==> config.mk <==
export PLATFORM = ihp-sg13g2
export DESIGN_NAME = iter_divider
export DESIGN_NICKNAME = d
export VERILOG_FILES = /design/src/rtl/iter_divider.sv
export SDC_FILE = /design/constraint.sdc
export NUM_CORES = 1
export LEC_CHECK = 0
export ABC_CLOCK_PERIOD_IN_PS = 1430
export BUFFER_PORTS_ARGS = -buffer_cell sg13g2_buf_2
export CAP_MARGIN = 20
export CORE_MARGIN = 24
export CORE_UTILIZATION = 40
export DETAILED_ROUTE_END_ITERATION = 8
export GPL_TIMING_DRIVEN = 0
export PLACE_DENSITY = 0.68
export SYNTH_ARGS = -nofsm -noshare
export SYNTH_HDL_FRONTEND = slang
export SYNTH_SLANG_ARGS = --single-unit
==> constraint.sdc <==
create_clock -name Clk -period 1.43 [get_ports Clk]
set_input_delay 0.143 -clock Clk [delete_from_list [all_inputs] [get_ports Clk]]
set_output_delay 0.143 -clock Clk [all_outputs]
set_load 0.02 [all_outputs]
==> src/rtl/iter_divider.sv <==
// Sequential 16-by-8 unsigned restoring divider, one quotient bit per clock, Load/Done handshake.
// Optional macro ITER_DIVIDER_DIVZERO_TRAP_EN: divide-by-zero short-circuits to DONE with DivZero set.
module iter_divider (
    input  logic        Clk,
    input  logic        Rst,
    input  logic        Load,
    input  logic [15:0] Dividend,
    input  logic [7:0]  Divisor,
    output logic [15:0] Quotient,
    output logic [7:0]  Remainder,
    output logic        Done,
    output logic        Busy,
    output logic        DivZero
);

    localparam int unsigned DW = 16;
    localparam int unsigned VW = 8;
    localparam int unsigned RW = VW + 1;
    localparam int unsigned CW = 4;
    localparam logic [CW-1:0] LAST_STEP = CW'(DW - 1);

    typedef enum logic [1:0] {
        IDLE = 2'd0,
        CALC = 2'd1,
        DONE = 2'd2
    } state_t;

    state_t          state, state_nxt;
    logic [DW-1:0]   q, q_nxt;
    logic [VW-1:0]   d, d_nxt;
    logic [RW-1:0]   r, r_nxt;
    logic [CW-1:0]   cnt, cnt_nxt;
    logic [DW-1:0]   quotient_nxt;
    logic [VW-1:0]   remainder_nxt;
    logic            done_nxt;
    logic            busy_nxt;

    // One restoring step: shift the next dividend bit into the partial remainder and try D.
    logic [RW-1:0]   trial;
    logic            fits;
    logic [RW-1:0]   diff;

    assign trial = {r[VW-1:0], q[DW-1]};
    assign fits  = (trial >= {1'b0, d});
    assign diff  = trial - {1'b0, d};

`ifdef ITER_DIVIDER_DIVZERO_TRAP_EN
    logic divzero_q, divzero_nxt;
    assign DivZero = divzero_q;
`else
    assign DivZero = 1'b0;
`endif

    always_ff @(posedge Clk) begin
        if (Rst) begin
            state <= IDLE;
        end else begin
            state <= state_nxt;
        end
    end

    always_comb begin
        state_nxt     = state;
        q_nxt         = q;
        d_nxt         = d;
        r_nxt         = r;
        cnt_nxt       = cnt;
        quotient_nxt  = Quotient;
        remainder_nxt = Remainder;
        done_nxt      = 1'b0;
`ifdef ITER_DIVIDER_DIVZERO_TRAP_EN
        divzero_nxt   = divzero_q;
`endif

        case (state)
            IDLE: begin
                if (Load) begin
`ifdef ITER_DIVIDER_DIVZERO_TRAP_EN
                    if (Divisor == '0) begin
                        quotient_nxt  = '1;
                        remainder_nxt = Dividend[VW-1:0];
                        done_nxt      = 1'b1;
                        divzero_nxt   = 1'b1;
                        state_nxt     = DONE;
                    end else
`endif
                    begin
                        q_nxt     = Dividend;
                        d_nxt     = Divisor;
                        r_nxt     = '0;
                        cnt_nxt   = '0;
                        state_nxt = CALC;
                    end
                end
            end
            CALC: begin
                r_nxt   = fits ? diff : trial;
                q_nxt   = {q[DW-2:0], fits};
                cnt_nxt = cnt + CW'(1);
                if (cnt == LAST_STEP) begin
                    quotient_nxt  = {q[DW-2:0], fits};
                    remainder_nxt = fits ? diff[VW-1:0] : trial[VW-1:0];
                    done_nxt      = 1'b1;
`ifdef ITER_DIVIDER_DIVZERO_TRAP_EN
                    divzero_nxt   = 1'b0;
`endif
                    state_nxt     = DONE;
                end
            end
            DONE: begin
                state_nxt = IDLE;
            end
            default: begin
                state_nxt = IDLE;
            end
        endcase

        busy_nxt = (state_nxt != IDLE);
    end

    always_ff @(posedge Clk) begin
        if (Rst) begin
            q         <= '0;
            d         <= '0;
            r         <= '0;
            cnt       <= '0;
            Quotient  <= '0;
            Remainder <= '0;
            Done      <= 1'b0;
            Busy      <= 1'b0;
        end else begin
            q         <= q_nxt;
            d         <= d_nxt;
            r         <= r_nxt;
            cnt       <= cnt_nxt;
            Quotient  <= quotient_nxt;
            Remainder <= remainder_nxt;
            Done      <= done_nxt;
            Busy      <= busy_nxt;
        end
    end

`ifdef ITER_DIVIDER_DIVZERO_TRAP_EN
    always_ff @(posedge Clk) begin
        if (Rst) begin
            divzero_q <= 1'b0;
        end else begin
            divzero_q <= divzero_nxt;
        end
    end
`endif

endmodule

==> results.py, run 1 <==
metrics = {
    "outcome": {
        "status": "finished, violations left",
        "violations": "max-fanout violations, negative setup slack",
    },
    "floorplanning": {
        "die_area_um2": 30260,
        "initial_utilization_pct": 41.72,
        "io_pins": 54,
        "dieWidth_um": 174.0,
        "chipHeight_um": 174.0,
        "tap_cells": 0,
        "rows": 32,
        "coreArea_um2": 15210,
    },
    "placement": {
        "port-buffer-count": 51,
        "dp.cells": 549,
        "dp_slack_ps": -452.6,
        "dp_hpwl_um": 10820,
        "gp_congestion": 0.4900,
        "postPlaceCellArea_um2": 7470,
    },
    "route": {
        "viasPerCell": 5.678,
        "wl_metal4_um": 539,
        "wl_um": 14300,
        "num_vias": 3486,
        "routedWlPerCell_um": 23.28,
        "first_pass_iters": 5,
        "drc_errors": 0,
        "wl_metal2_um": 7584,
        "highest-signal-layer": "Metal4",
        "ant_nets": 0,
        "drt_iter0_markers": 261,
        "metal3_length_um": 6171,
    },
    "timing": {
        "setup_ws_ps": -264.9,
        "setup_viol": 18,
        "drv_fanout": 1,
        "tns_ps": -3200,
        "worstMarginPinSlew_ps": 291.3,
        "finalHoldViolations": 0,
        "relSlewSlack_pct": 88.38,
        "finalCriticalPeriod_ps": 1695,
        "grt_setup_unrepaired": "yes",
        "period_share_pct": 118.5,
        "finalMaxSlewViolations": 0,
        "fmax_mhz": 590.0,
        "fin_skew_ps": 14.21,
    },
    "synthesis": {
        "ys.flop_type": "dfrbpq_1",
        "ys_seq_area_share_pct": 49.40,
        "syn-cell-area_um2": 6347,
        "yosysWarnings": 1,
        "ys_ff_latch": 64,
        "synth.distinct_cells": 33,
        "avgSynthCellArea_um2": 15.56,
        "syn_inst": 408,
    },
    "clock_tree": {
        "clkSinkCount": 64,
        "clk_latency_ps": 340,
        "cts.htree.levels": 4,
        "cts_buffers": 17,
        "path_clk_slew_ps": 30,
        "cts_tree": "built",
        "clockBufferDepth": 2,
        "root_buffer": "buf_4",
    },
    "critical_path": {
        "worstReg2RegStart": "d[1]",
        "crit_type": "reg2reg",
        "cp.required_ps": 1630,
        "critPathSlowestCell": "a221oi_1",
        "end_kind": "flop",
        "cp_cell_sequence": "nand2b_1 > a221oi_1 > o21ai_1 > buf_2 > buf_4 > and3_1 > nor4_2 > buf_4 > buf_1 > o21ai_1 > xnor2_1 > o21ai_1",
        "critPathTopFamily": "buffers and inverters",
        "path_buf_inv": 4,
        "crit_fanout": 8,
        "crit_top_cell": "o21ai_1",
        "cp.arrival_ps": 1900,
        "critical_path.startpoint": "d[1]",
        "worst_setup_path_start_kind": "flop",
        "cp_slowest_stage_delay_ps": 190,
    },
    "power_and_ir_drop": {
        "finalPower_w": 0.004587,
        "total_leakage_power_nw": 458.0,
        "vdd_drop_max_mv": 7.186,
        "p_int_w": 0.003716,
        "p_sw_share_pct": 18.98,
        "pwr-share-clk_pct": 32.7,
        "power_density_nw_per_um2": 540.6,
        "p_sw_w": 0.0008707,
        "sequentialPowerShare_pct": 55.5,
        "comb_power_share_pct": 11.8,
    },
    "finish": {
        "drive_gt1_share_pct": 18.24,
        "stdcell_area_um2": 8486,
        "layout.nets": 629,
        "instances_no_fill": 614,
        "area_growth_syn_to_layout_pct": 33.70,
        "final_cell_mix": "75 x buf_1, 64 x tiehi, 64 x nand2_1",
        "final_common_cell": "buf_1",
        "diodes": 0,
    },
    "job": {
        "maxCapViolations": 0,
    },
    "global_route": {
        "grt_first_pass_wirelength_um": 22320,
        "grt_antenna_before_repair": 0,
        "grt_pass1_vias": 3434,
        "grt_overflow": 0,
        "grt_usage_pct": 6.440,
        "grt_start_max_net_pins": 17,
    },
    "hold_path": {
        "hp-start": "Dividend[0]",
        "hold_class": "in2reg",
    },
}
[cell families (layout without fill, tap and decap cells)]
kind of cell | Yosys count | count (layout) | share of synthesized area [%]
AND/OR/NAND/NOR | 208 | 208 | 28.45
AO/OA/AOI/OAI | 75 | 75 | 11.32
multiplexers | 15 | 15 | 4.288
buffers and inverters | 34 | 177 | 4.031
flip-flops | 64 | 64 | 49.40
other | 2 | 65 | 0.2287
XOR/XNOR | 10 | 10 | 2.287
[power by group through the flow]
stage          sequential [W]  clock [W]  combinational, W
5_1_grt               0.00255    0.00162          0.000595
2_1_floorplan         0.00256          0          0.000309
4_1_cts               0.00254    0.00152          0.000499
3_3_place_gp          0.00256          0          0.000398
6_report              0.00255    0.00150          0.000542
3_5_place_dp          0.00257          0          0.000429
[registers in the layout, summed over array words and instances (netlist names)]
name,count
Quotient,16
q,16
Remainder,8
d,8
r,8
cnt,4
state,2
Busy,1
Done,1
[synth_stat cells (5+ instances only)]
cell type  number  share of area [%]
xnor2_1         5                1.1
nor2_1         50                5.7
nor4_1         11                1.9
mux2_1         15                4.3
nor2b_1        10                1.4
nor3_1         29                4.1
a21oi_1        37                5.3
nand2b_1        9                1.3
buf_1          23                2.6
xor2_1          5                1.1
nand3_1         6               0.86
and3_1          6                1.2
nand2_1        64                7.3
inv_1           7               0.60
o21ai_1        27                3.9
dfrbpq_1       64                 49
[metal layers]
| layer | global-route usage, % | vias up |
|---|---|---|
| Metal1 | - | 1789 |
| Metal3 | 10.25 | 96 |
| Metal4 | 0.1163 | 0 |
| Metal5 | 0 | - |
| Metal2 | 16.03 | 1601 |
[metrics by stage]
step	utilization, %	hold WS (ps)
4_1_cts	54.91	33.41
6_report	55.78	55.24
2_1_floorplan	-	248.8
3_5_place_dp	49.11	289.7
5_1_grt	55.78	50.77
3_3_place_gp	47.82	287.0
[area by class of cell]
| cell class | instances | area, um^2 |
|---|---|---|
| Fill cell | 881 | 6726 |
| Sequential cell | 64 | 3146 |
| Multi-Input combinational cell | 308 | 3030 |
| Timing Repair Buffer | 115 | 1127 |
| Clock buffer | 31 | 493.5 |
| Tie cell | 65 | 471.7 |
| Buffer | 24 | 177.8 |
| Inverter | 7 | 39.92 |
[timing repair]
action,in CTS,in global routing
hold endpoints to repair,8,0
pin swaps,18,12
setup endpoints to repair,42,40
hold buffers,8,0
resized for setup,30,14
setup buffers,22,7
[worst paths after layout]
check / endpoint / slack [ps] / depth (start not counted)
max: r[2] / -260 / 12
max reg2reg: r[2] / -260 / 12
min reg2reg: Quotient[10] / 300 / 2
min: q[0] / 60 / 3
[worst register-to-register path: cells and delay by family, from the launching register on]
family | cells | stage delay [ps]
AND/OR/NAND/NOR | 3 | 390
flip-flops | 1 | 180
XOR/XNOR | 1 | 110
buffers and inverters | 4 | 460
AO/OA/AOI/OAI | 4 | 430
Power figures use the tool's default switching activity.
==> run 2, diff against run 1 <==
- ABC_CLOCK_PERIOD_IN_PS: 1430 -> 1700
- PLACE_DENSITY: 0.68 -> 0.66
- clock period: 1.43 -> 1.7 ns (I/O delays scaled with it)
==> run 2 against run 1 <==
  * The run still ends with max-fanout violations, negative setup slack unresolved
  * Clock skew decreased by 8.9 ps
  * Global-route usage about the same
  * Sequential share of layout area increased by 1.1 points
==> results.py, run 2 (synthesis gave the netlist of run 1 again) <==
metrics = {
    "outcome": {
        "status": "finished, violations left",
        "violations": "max-fanout violations, negative setup slack",
    },
    "critical_path": {
        "crit_end": "r[4]",
        "cp.required_ps": 1890,
        "cp_slowest_stage_delay_ps": 230,
        "critPathTopFamily": "compound AO/OA/AOI/OAI gates",
        "reg2regPathDepth": 12,
        "crit_fanout": 5,
        "critPathSlowestCell": "a221oi_1",
        "rrSetupSlack_ps": -60,
        "crit_type": "reg2reg",
        "critical_path.startpoint": "d[1]",
        "r2r-end": "r[4]",
        "crit_cells": 12,
        "worst_setup_path_start_kind": "flop",
        "worstReg2RegStart": "d[1]",
        "cp_cell_sequence": "nand2b_1 > a221oi_1 > o21ai_1 > buf_2 > buf_8 > and3_1 > nor4_2 > buf_4 > buf_8 > o21ai_1 > xnor2_1 > o21ai_1",
        "crit_top_cell": "o21ai_1",
        "cp.arrival_ps": 1960,
        "end_kind": "flop",
        "path_buf_inv": 4,
    },
    "timing": {
        "tns_ps": -207.7,
        "grt_setup_unrepaired": "yes",
        "finalMaxSlewViolations": 0,
        "setup_ws_ps": -63.61,
        "setup_viol": 7,
        "fmax_mhz": 567.0,
        "finalCriticalPeriod_ps": 1764,
        "fin_skew_ps": 5.302,
        "worstMarginPinSlew_ps": 288.1,
        "finalHoldViolations": 0,
        "drv_fanout": 1,
        "relSlewSlack_pct": 88.51,
        "period_share_pct": 103.7,
    },
    "floorplanning": {
        "coreArea_um2": 15210,
        "tap_cells": 0,
        "initial_utilization_pct": 41.72,
        "dieWidth_um": 174.0,
        "rows": 32,
        "die_area_um2": 30260,
        "io_pins": 54,
        "chipHeight_um": 174.0,
    },
    "hold_path": {
        "hold_class": "in2reg",
    },
    "clock_tree": {
        "clk_latency_ps": 330,
        "cts_tree": "built",
        "cts.htree.levels": 4,
        "clockBufferDepth": 2,
        "clkSinkCount": 64,
        "root_buffer": "buf_4",
        "path_clk_slew_ps": 30,
        "cts_buffers": 17,
    },
    "finish": {
        "drive_gt1_share_pct": 17.40,
        "final_cell_mix": "64 x tiehi, 64 x nand2_1, 61 x buf_2",
        "area_growth_syn_to_layout_pct": 29.76,
        "diodes": 0,
        "layout.nets": 621,
        "reg_top3": "Quotient x16, q x16",
        "stdcell_area_um2": 8236,
    },
    "global_route": {
        "grt_antenna_before_repair": 0,
        "grt_usage_pct": 6.405,
        "grt_pass1_vias": 3322,
        "grt_first_pass_wirelength_um": 22120,
        "grt_start_max_net_pins": 17,
        "grt_overflow": 0,
    },
    "route": {
        "routedWlPerCell_um": 24.08,
        "drt_iter0_markers": 189,
        "first_pass_iters": 4,
        "drc_errors": 0,
        "ant_nets": 0,
        "wl_um": 14260,
        "viasPerCell": 5.689,
        "num_vias": 3368,
    },
    "placement": {
        "gp_congestion": 0.4943,
        "dp_hpwl_um": 10620,
        "port-buffer-count": 51,
        "postPlaceCellArea_um2": 7463,
    },
    "power_and_ir_drop": {
        "vdd_drop_max_mv": 6.940,
        "total_leakage_power_nw": 474.2,
        "power_density_nw_per_um2": 454.1,
    },
    "job": {
        "maxCapViolations": 0,
    },
}
-- run 2: cell count changes in the layout (fill, tap and decap cells not counted), sizes merged --
cell,previous run,this run
buf,162,144
dlygate4sd3,8,4
-- run 2: where the power goes --
| group | internal, W | switching (W) | total [W] |
|---|---|---|---|
| Clock | 0.000707 | 0.000434 | 0.00114 |
| Combinational | 0.000215 | 0.000244 | 0.000459 |
| Sequential | 0.00211 | 0.0000299 | 0.00214 |
| Total | 0.00303 | 0.000707 | 0.00374 |
-- run 2: worst min-delay path by stage --
stage	from	end	cells past startpoint	slack, ps
3_5_place_dp	Quotient[2]	Quotient[2]	2	290
3_3_place_gp	Quotient[15]	Quotient[15]	2	290
6_report	Divisor[4]	d[4]	3	20
5_1_grt	Divisor[4]	d[4]	3	0.9
2_1_floorplan	Divisor[0]	d[0]	2	280
4_1_cts	Divisor[7]	d[7]	3	0.4
-- run 2: metal layers --
layer	wire (um)	track usage (%)
Metal5	17	0
Metal4	564	0
Metal3	6293	10.44
Metal2	7382	15.74
-- run 2: layout make-up --
type / count / area (um^2)
inverter: 7 / 38.10
fill: 884 / 6976
tie: 65 / 471.7
multi-input combinational: 308 / 3014
sequential: 64 / 3143
buffer: 26 / 208.7
timing repair buffer: 105 / 968.9
clock buffer: 17 / 391.9
-- run 2: worst register-to-register path: cells and delay by family, from the launching register on --
kind | cells | stage delay [ps]
AO/OA/AOI/OAI | 4 | 540
XOR/XNOR | 1 | 120
buffers and inverters | 4 | 430
flip-flops | 1 | 190
AND/OR/NAND/NOR | 3 | 360
-- run 2: timing repair --
| action | in CTS | in global routing |
|---|---|---|
| endpoints found under the hold margin | 0 | 4 |
| hold buffers | 0 | 4 |
| pin swaps | 8 | 18 |
| gates resized for setup | 14 | 16 |
| setup buffers | 10 | 16 |
| setup endpoints to repair | 15 | 30 |
-- run 2: stage by stage --
stage / instances / setup WS (ps) / total power [W] / util, % / hold slack [ps]
6_report: 592 / -63.61 / 0.003740 / 54.14 / 15.73
5_1_grt: 592 / -156.8 / 0.003879 / 54.14 / 0.8944
3_3_place_gp: 522 / -172.2 / 0.002492 / 47.77 / 286.0
4_1_cts: 575 / 1.190 / 0.003709 / 52.52 / 0.3695
3_5_place_dp: 549 / -212.1 / 0.002518 / 49.06 / 288.3
2_1_floorplan: 471 / 182.3 / 0.002408 / - / 275.8
==> run 3, diff against run 2 <==
- GPL_TIMING_DRIVEN: 0 -> default
==> run 3 against run 2 <==
  * The flow finishes with violations (max-fanout violations)
  * Register-to-register slack better by 120 ps
  * Flip-flop and latch count stayed put
  * Utilization is 0.82 points lower
  * Worst setup slack better by 120 ps
  * Cell area is 1.5% lower
  * Critical path type unchanged
  * Total power is 1.7% lower
  * Sequential power hardly changed
  * Largest cell class unchanged
  * Non-clock buffer count is 7 lower
  * Die area stayed put
  * Clock power hardly changed
  * Sequential share of layout area is 0.59 points higher
==> results.py, run 3 (synthesis gave the netlist of run 1 again) <==
metrics = {
    "route": {
        "first_pass_iters": 4,
        "drc_errors": 0,
        "metal3_length_um": 5572,
        "routedWlPerCell_um": 22.27,
        "wl_metal2_um": 7077,
        "drt_iter0_markers": 225,
        "num_vias": 3295,
        "wl_metal4_um": 380,
        "viasPerCell": 5.632,
        "ant_nets": 0,
        "wl_um": 13030,
    },
    "timing": {
        "finalCriticalPeriod_ps": 1646,
        "relSlewSlack_pct": 85.66,
        "grt_setup_unrepaired": "yes",
        "fmax_mhz": 607.6,
        "finalHoldWorstSlack_ps": 13.93,
        "drv_fanout": 1,
        "fin_skew_ps": 3.550,
        "worstMarginPinSlew_ps": 359.7,
        "finalHoldViolations": 0,
        "finalMaxSlewViolations": 0,
        "setup_viol": 0,
        "period_share_pct": 96.81,
    },
    "hold_path": {
        "hold_class": "in2reg",
    },
    "clock_tree": {
        "cts.htree.levels": 4,
        "clk_latency_ps": 330,
        "clockBufferDepth": 2,
        "path_clk_slew_ps": 30,
        "clkSinkCount": 64,
        "root_buffer": "buf_4",
        "cts_tree": "built",
        "cts_buffers": 17,
    },
    "global_route": {
        "grt_pass1_vias": 3231,
        "grt_antenna_before_repair": 0,
        "grt_overflow": 0,
        "grt_first_pass_wirelength_um": 20530,
        "grt_usage_pct": 5.900,
        "grt_start_max_net_pins": 17,
    },
    "floorplanning": {
        "rows": 32,
        "dieWidth_um": 174.0,
        "initial_utilization_pct": 41.72,
        "tap_cells": 0,
        "io_pins": 54,
        "coreArea_um2": 15210,
        "chipHeight_um": 174.0,
        "die_area_um2": 30260,
    },
    "power_and_ir_drop": {
        "total_leakage_power_nw": 474.4,
        "vdd_drop_max_mv": 8.274,
        "comb_power_share_pct": 11.2,
        "p_sw_share_pct": 18.31,
        "p_int_w": 0.003004,
        "p_sw_w": 0.0006733,
        "pwr-share-clk_pct": 30.5,
        "power_density_nw_per_um2": 453.4,
        "sequentialPowerShare_pct": 58.3,
    },
    "outcome": {
        "violations": "max-fanout violations",
        "status": "finished, violations left",
    },
    "placement": {
        "gp_congestion": 0.4954,
        "port-buffer-count": 52,
        "dp_hpwl_um": 9939,
    },
    "critical_path": {
        "crit_fanout": 8,
        "crit_type": "reg2reg",
        "cp.required_ps": 1890,
        "worst_setup_path_start_kind": "flop",
        "cp.arrival_ps": 1840,
        "end_kind": "flop",
        "rrSetupSlack_ps": 50,
    },
    "finish": {
        "layout.nets": 614,
        "drive_gt1_share_pct": 15.73,
        "fillers": 907,
        "diodes": 0,
        "final_cell_mix": "64 x tiehi, 64 x nand2_1, 60 x dfrbpq_1",
        "regArea_um2": 3143,
        "area_growth_syn_to_layout_pct": 27.79,
        "reg_top3": "Quotient x16, q x16",
        "multi_input_area_um2": 2983,
        "fin_util_pct": 53.32,
    },
    "job": {
        "maxCapViolations": 0,
    },
}
-- run 3: metal layers --
| layer | global-route usage (%) | share of wire, % | vias to the layer above |
|---|---|---|---|
| Metal5 | 0 | 0 | - |
| Metal4 | 0 | 2.9 | 0 |
| Metal3 | 9.002 | 43 | 59 |
| Metal2 | 15.29 | 54 | 1492 |
| Metal1 | - | - | 1744 |
-- run 3: critical path, stage by stage, from the launching register on --
cell,delay (ps)
dfrbpq_2,200
nor2b_2,90
buf_2,80
nor4_2,140
buf_2,130
nor3_2,40
or3_1,190
nor4_2,170
buf_4,160
o21ai_1,80
xor2_1,130
o21ai_1,110
-- run 3: final timing paths --
kind | start | endpoint | cells after the start
worst min-delay path | Divisor[0] | d[0] | 3
worst max-delay path | r[3] | r[0] | 11
worst min register to register | Quotient[5] | Quotient[5] | 2
worst max register to register | r[3] | r[0] | 11
-- run 3: through the flow --
stage          setup WS [ps]  std cells  instance area [um^2]  power [W]  setup TNS (ps)
3_3_place_gp           57.06        543                  7412   0.002504               0
2_1_floorplan          182.3        471                  6804   0.002408               0
4_1_cts                6.032        561                  7820   0.003648               0
3_5_place_dp           30.94        543                  7412   0.002514               0
6_report               54.29        585                  8110   0.003677               0
5_1_grt               -49.51        585                  8110   0.003820          -80.07
-- run 3: area by class of cell --
class                   instances  share of cell area, %
clock buffers                  17                  4.832
flip-flops and latches         64                  38.75
inverters                       7                 0.4698
repair buffers                124                  13.36
tie cells                      65                  5.817
multi-input cells             308                  36.78
-- run 3: what timing repair did --
item,CTS,global route
setup buffers,0,18
hold buffers,1,6
setup endpoints to repair,0,16
hold endpoints to repair,1,6
resized for setup,0,15
-- run 3: power by group through the flow --
stage / Clock, W / Sequential (W) / Combinational, W
after floorplan: 0 / 0.00215 / 0.000259
after global placement: 0 / 0.00216 / 0.000344
after detailed placement: 0 / 0.00216 / 0.000353
after CTS: 0.00115 / 0.00214 / 0.000356
after global routing: 0.00122 / 0.00215 / 0.000455
final: 0.00112 / 0.00214 / 0.000411
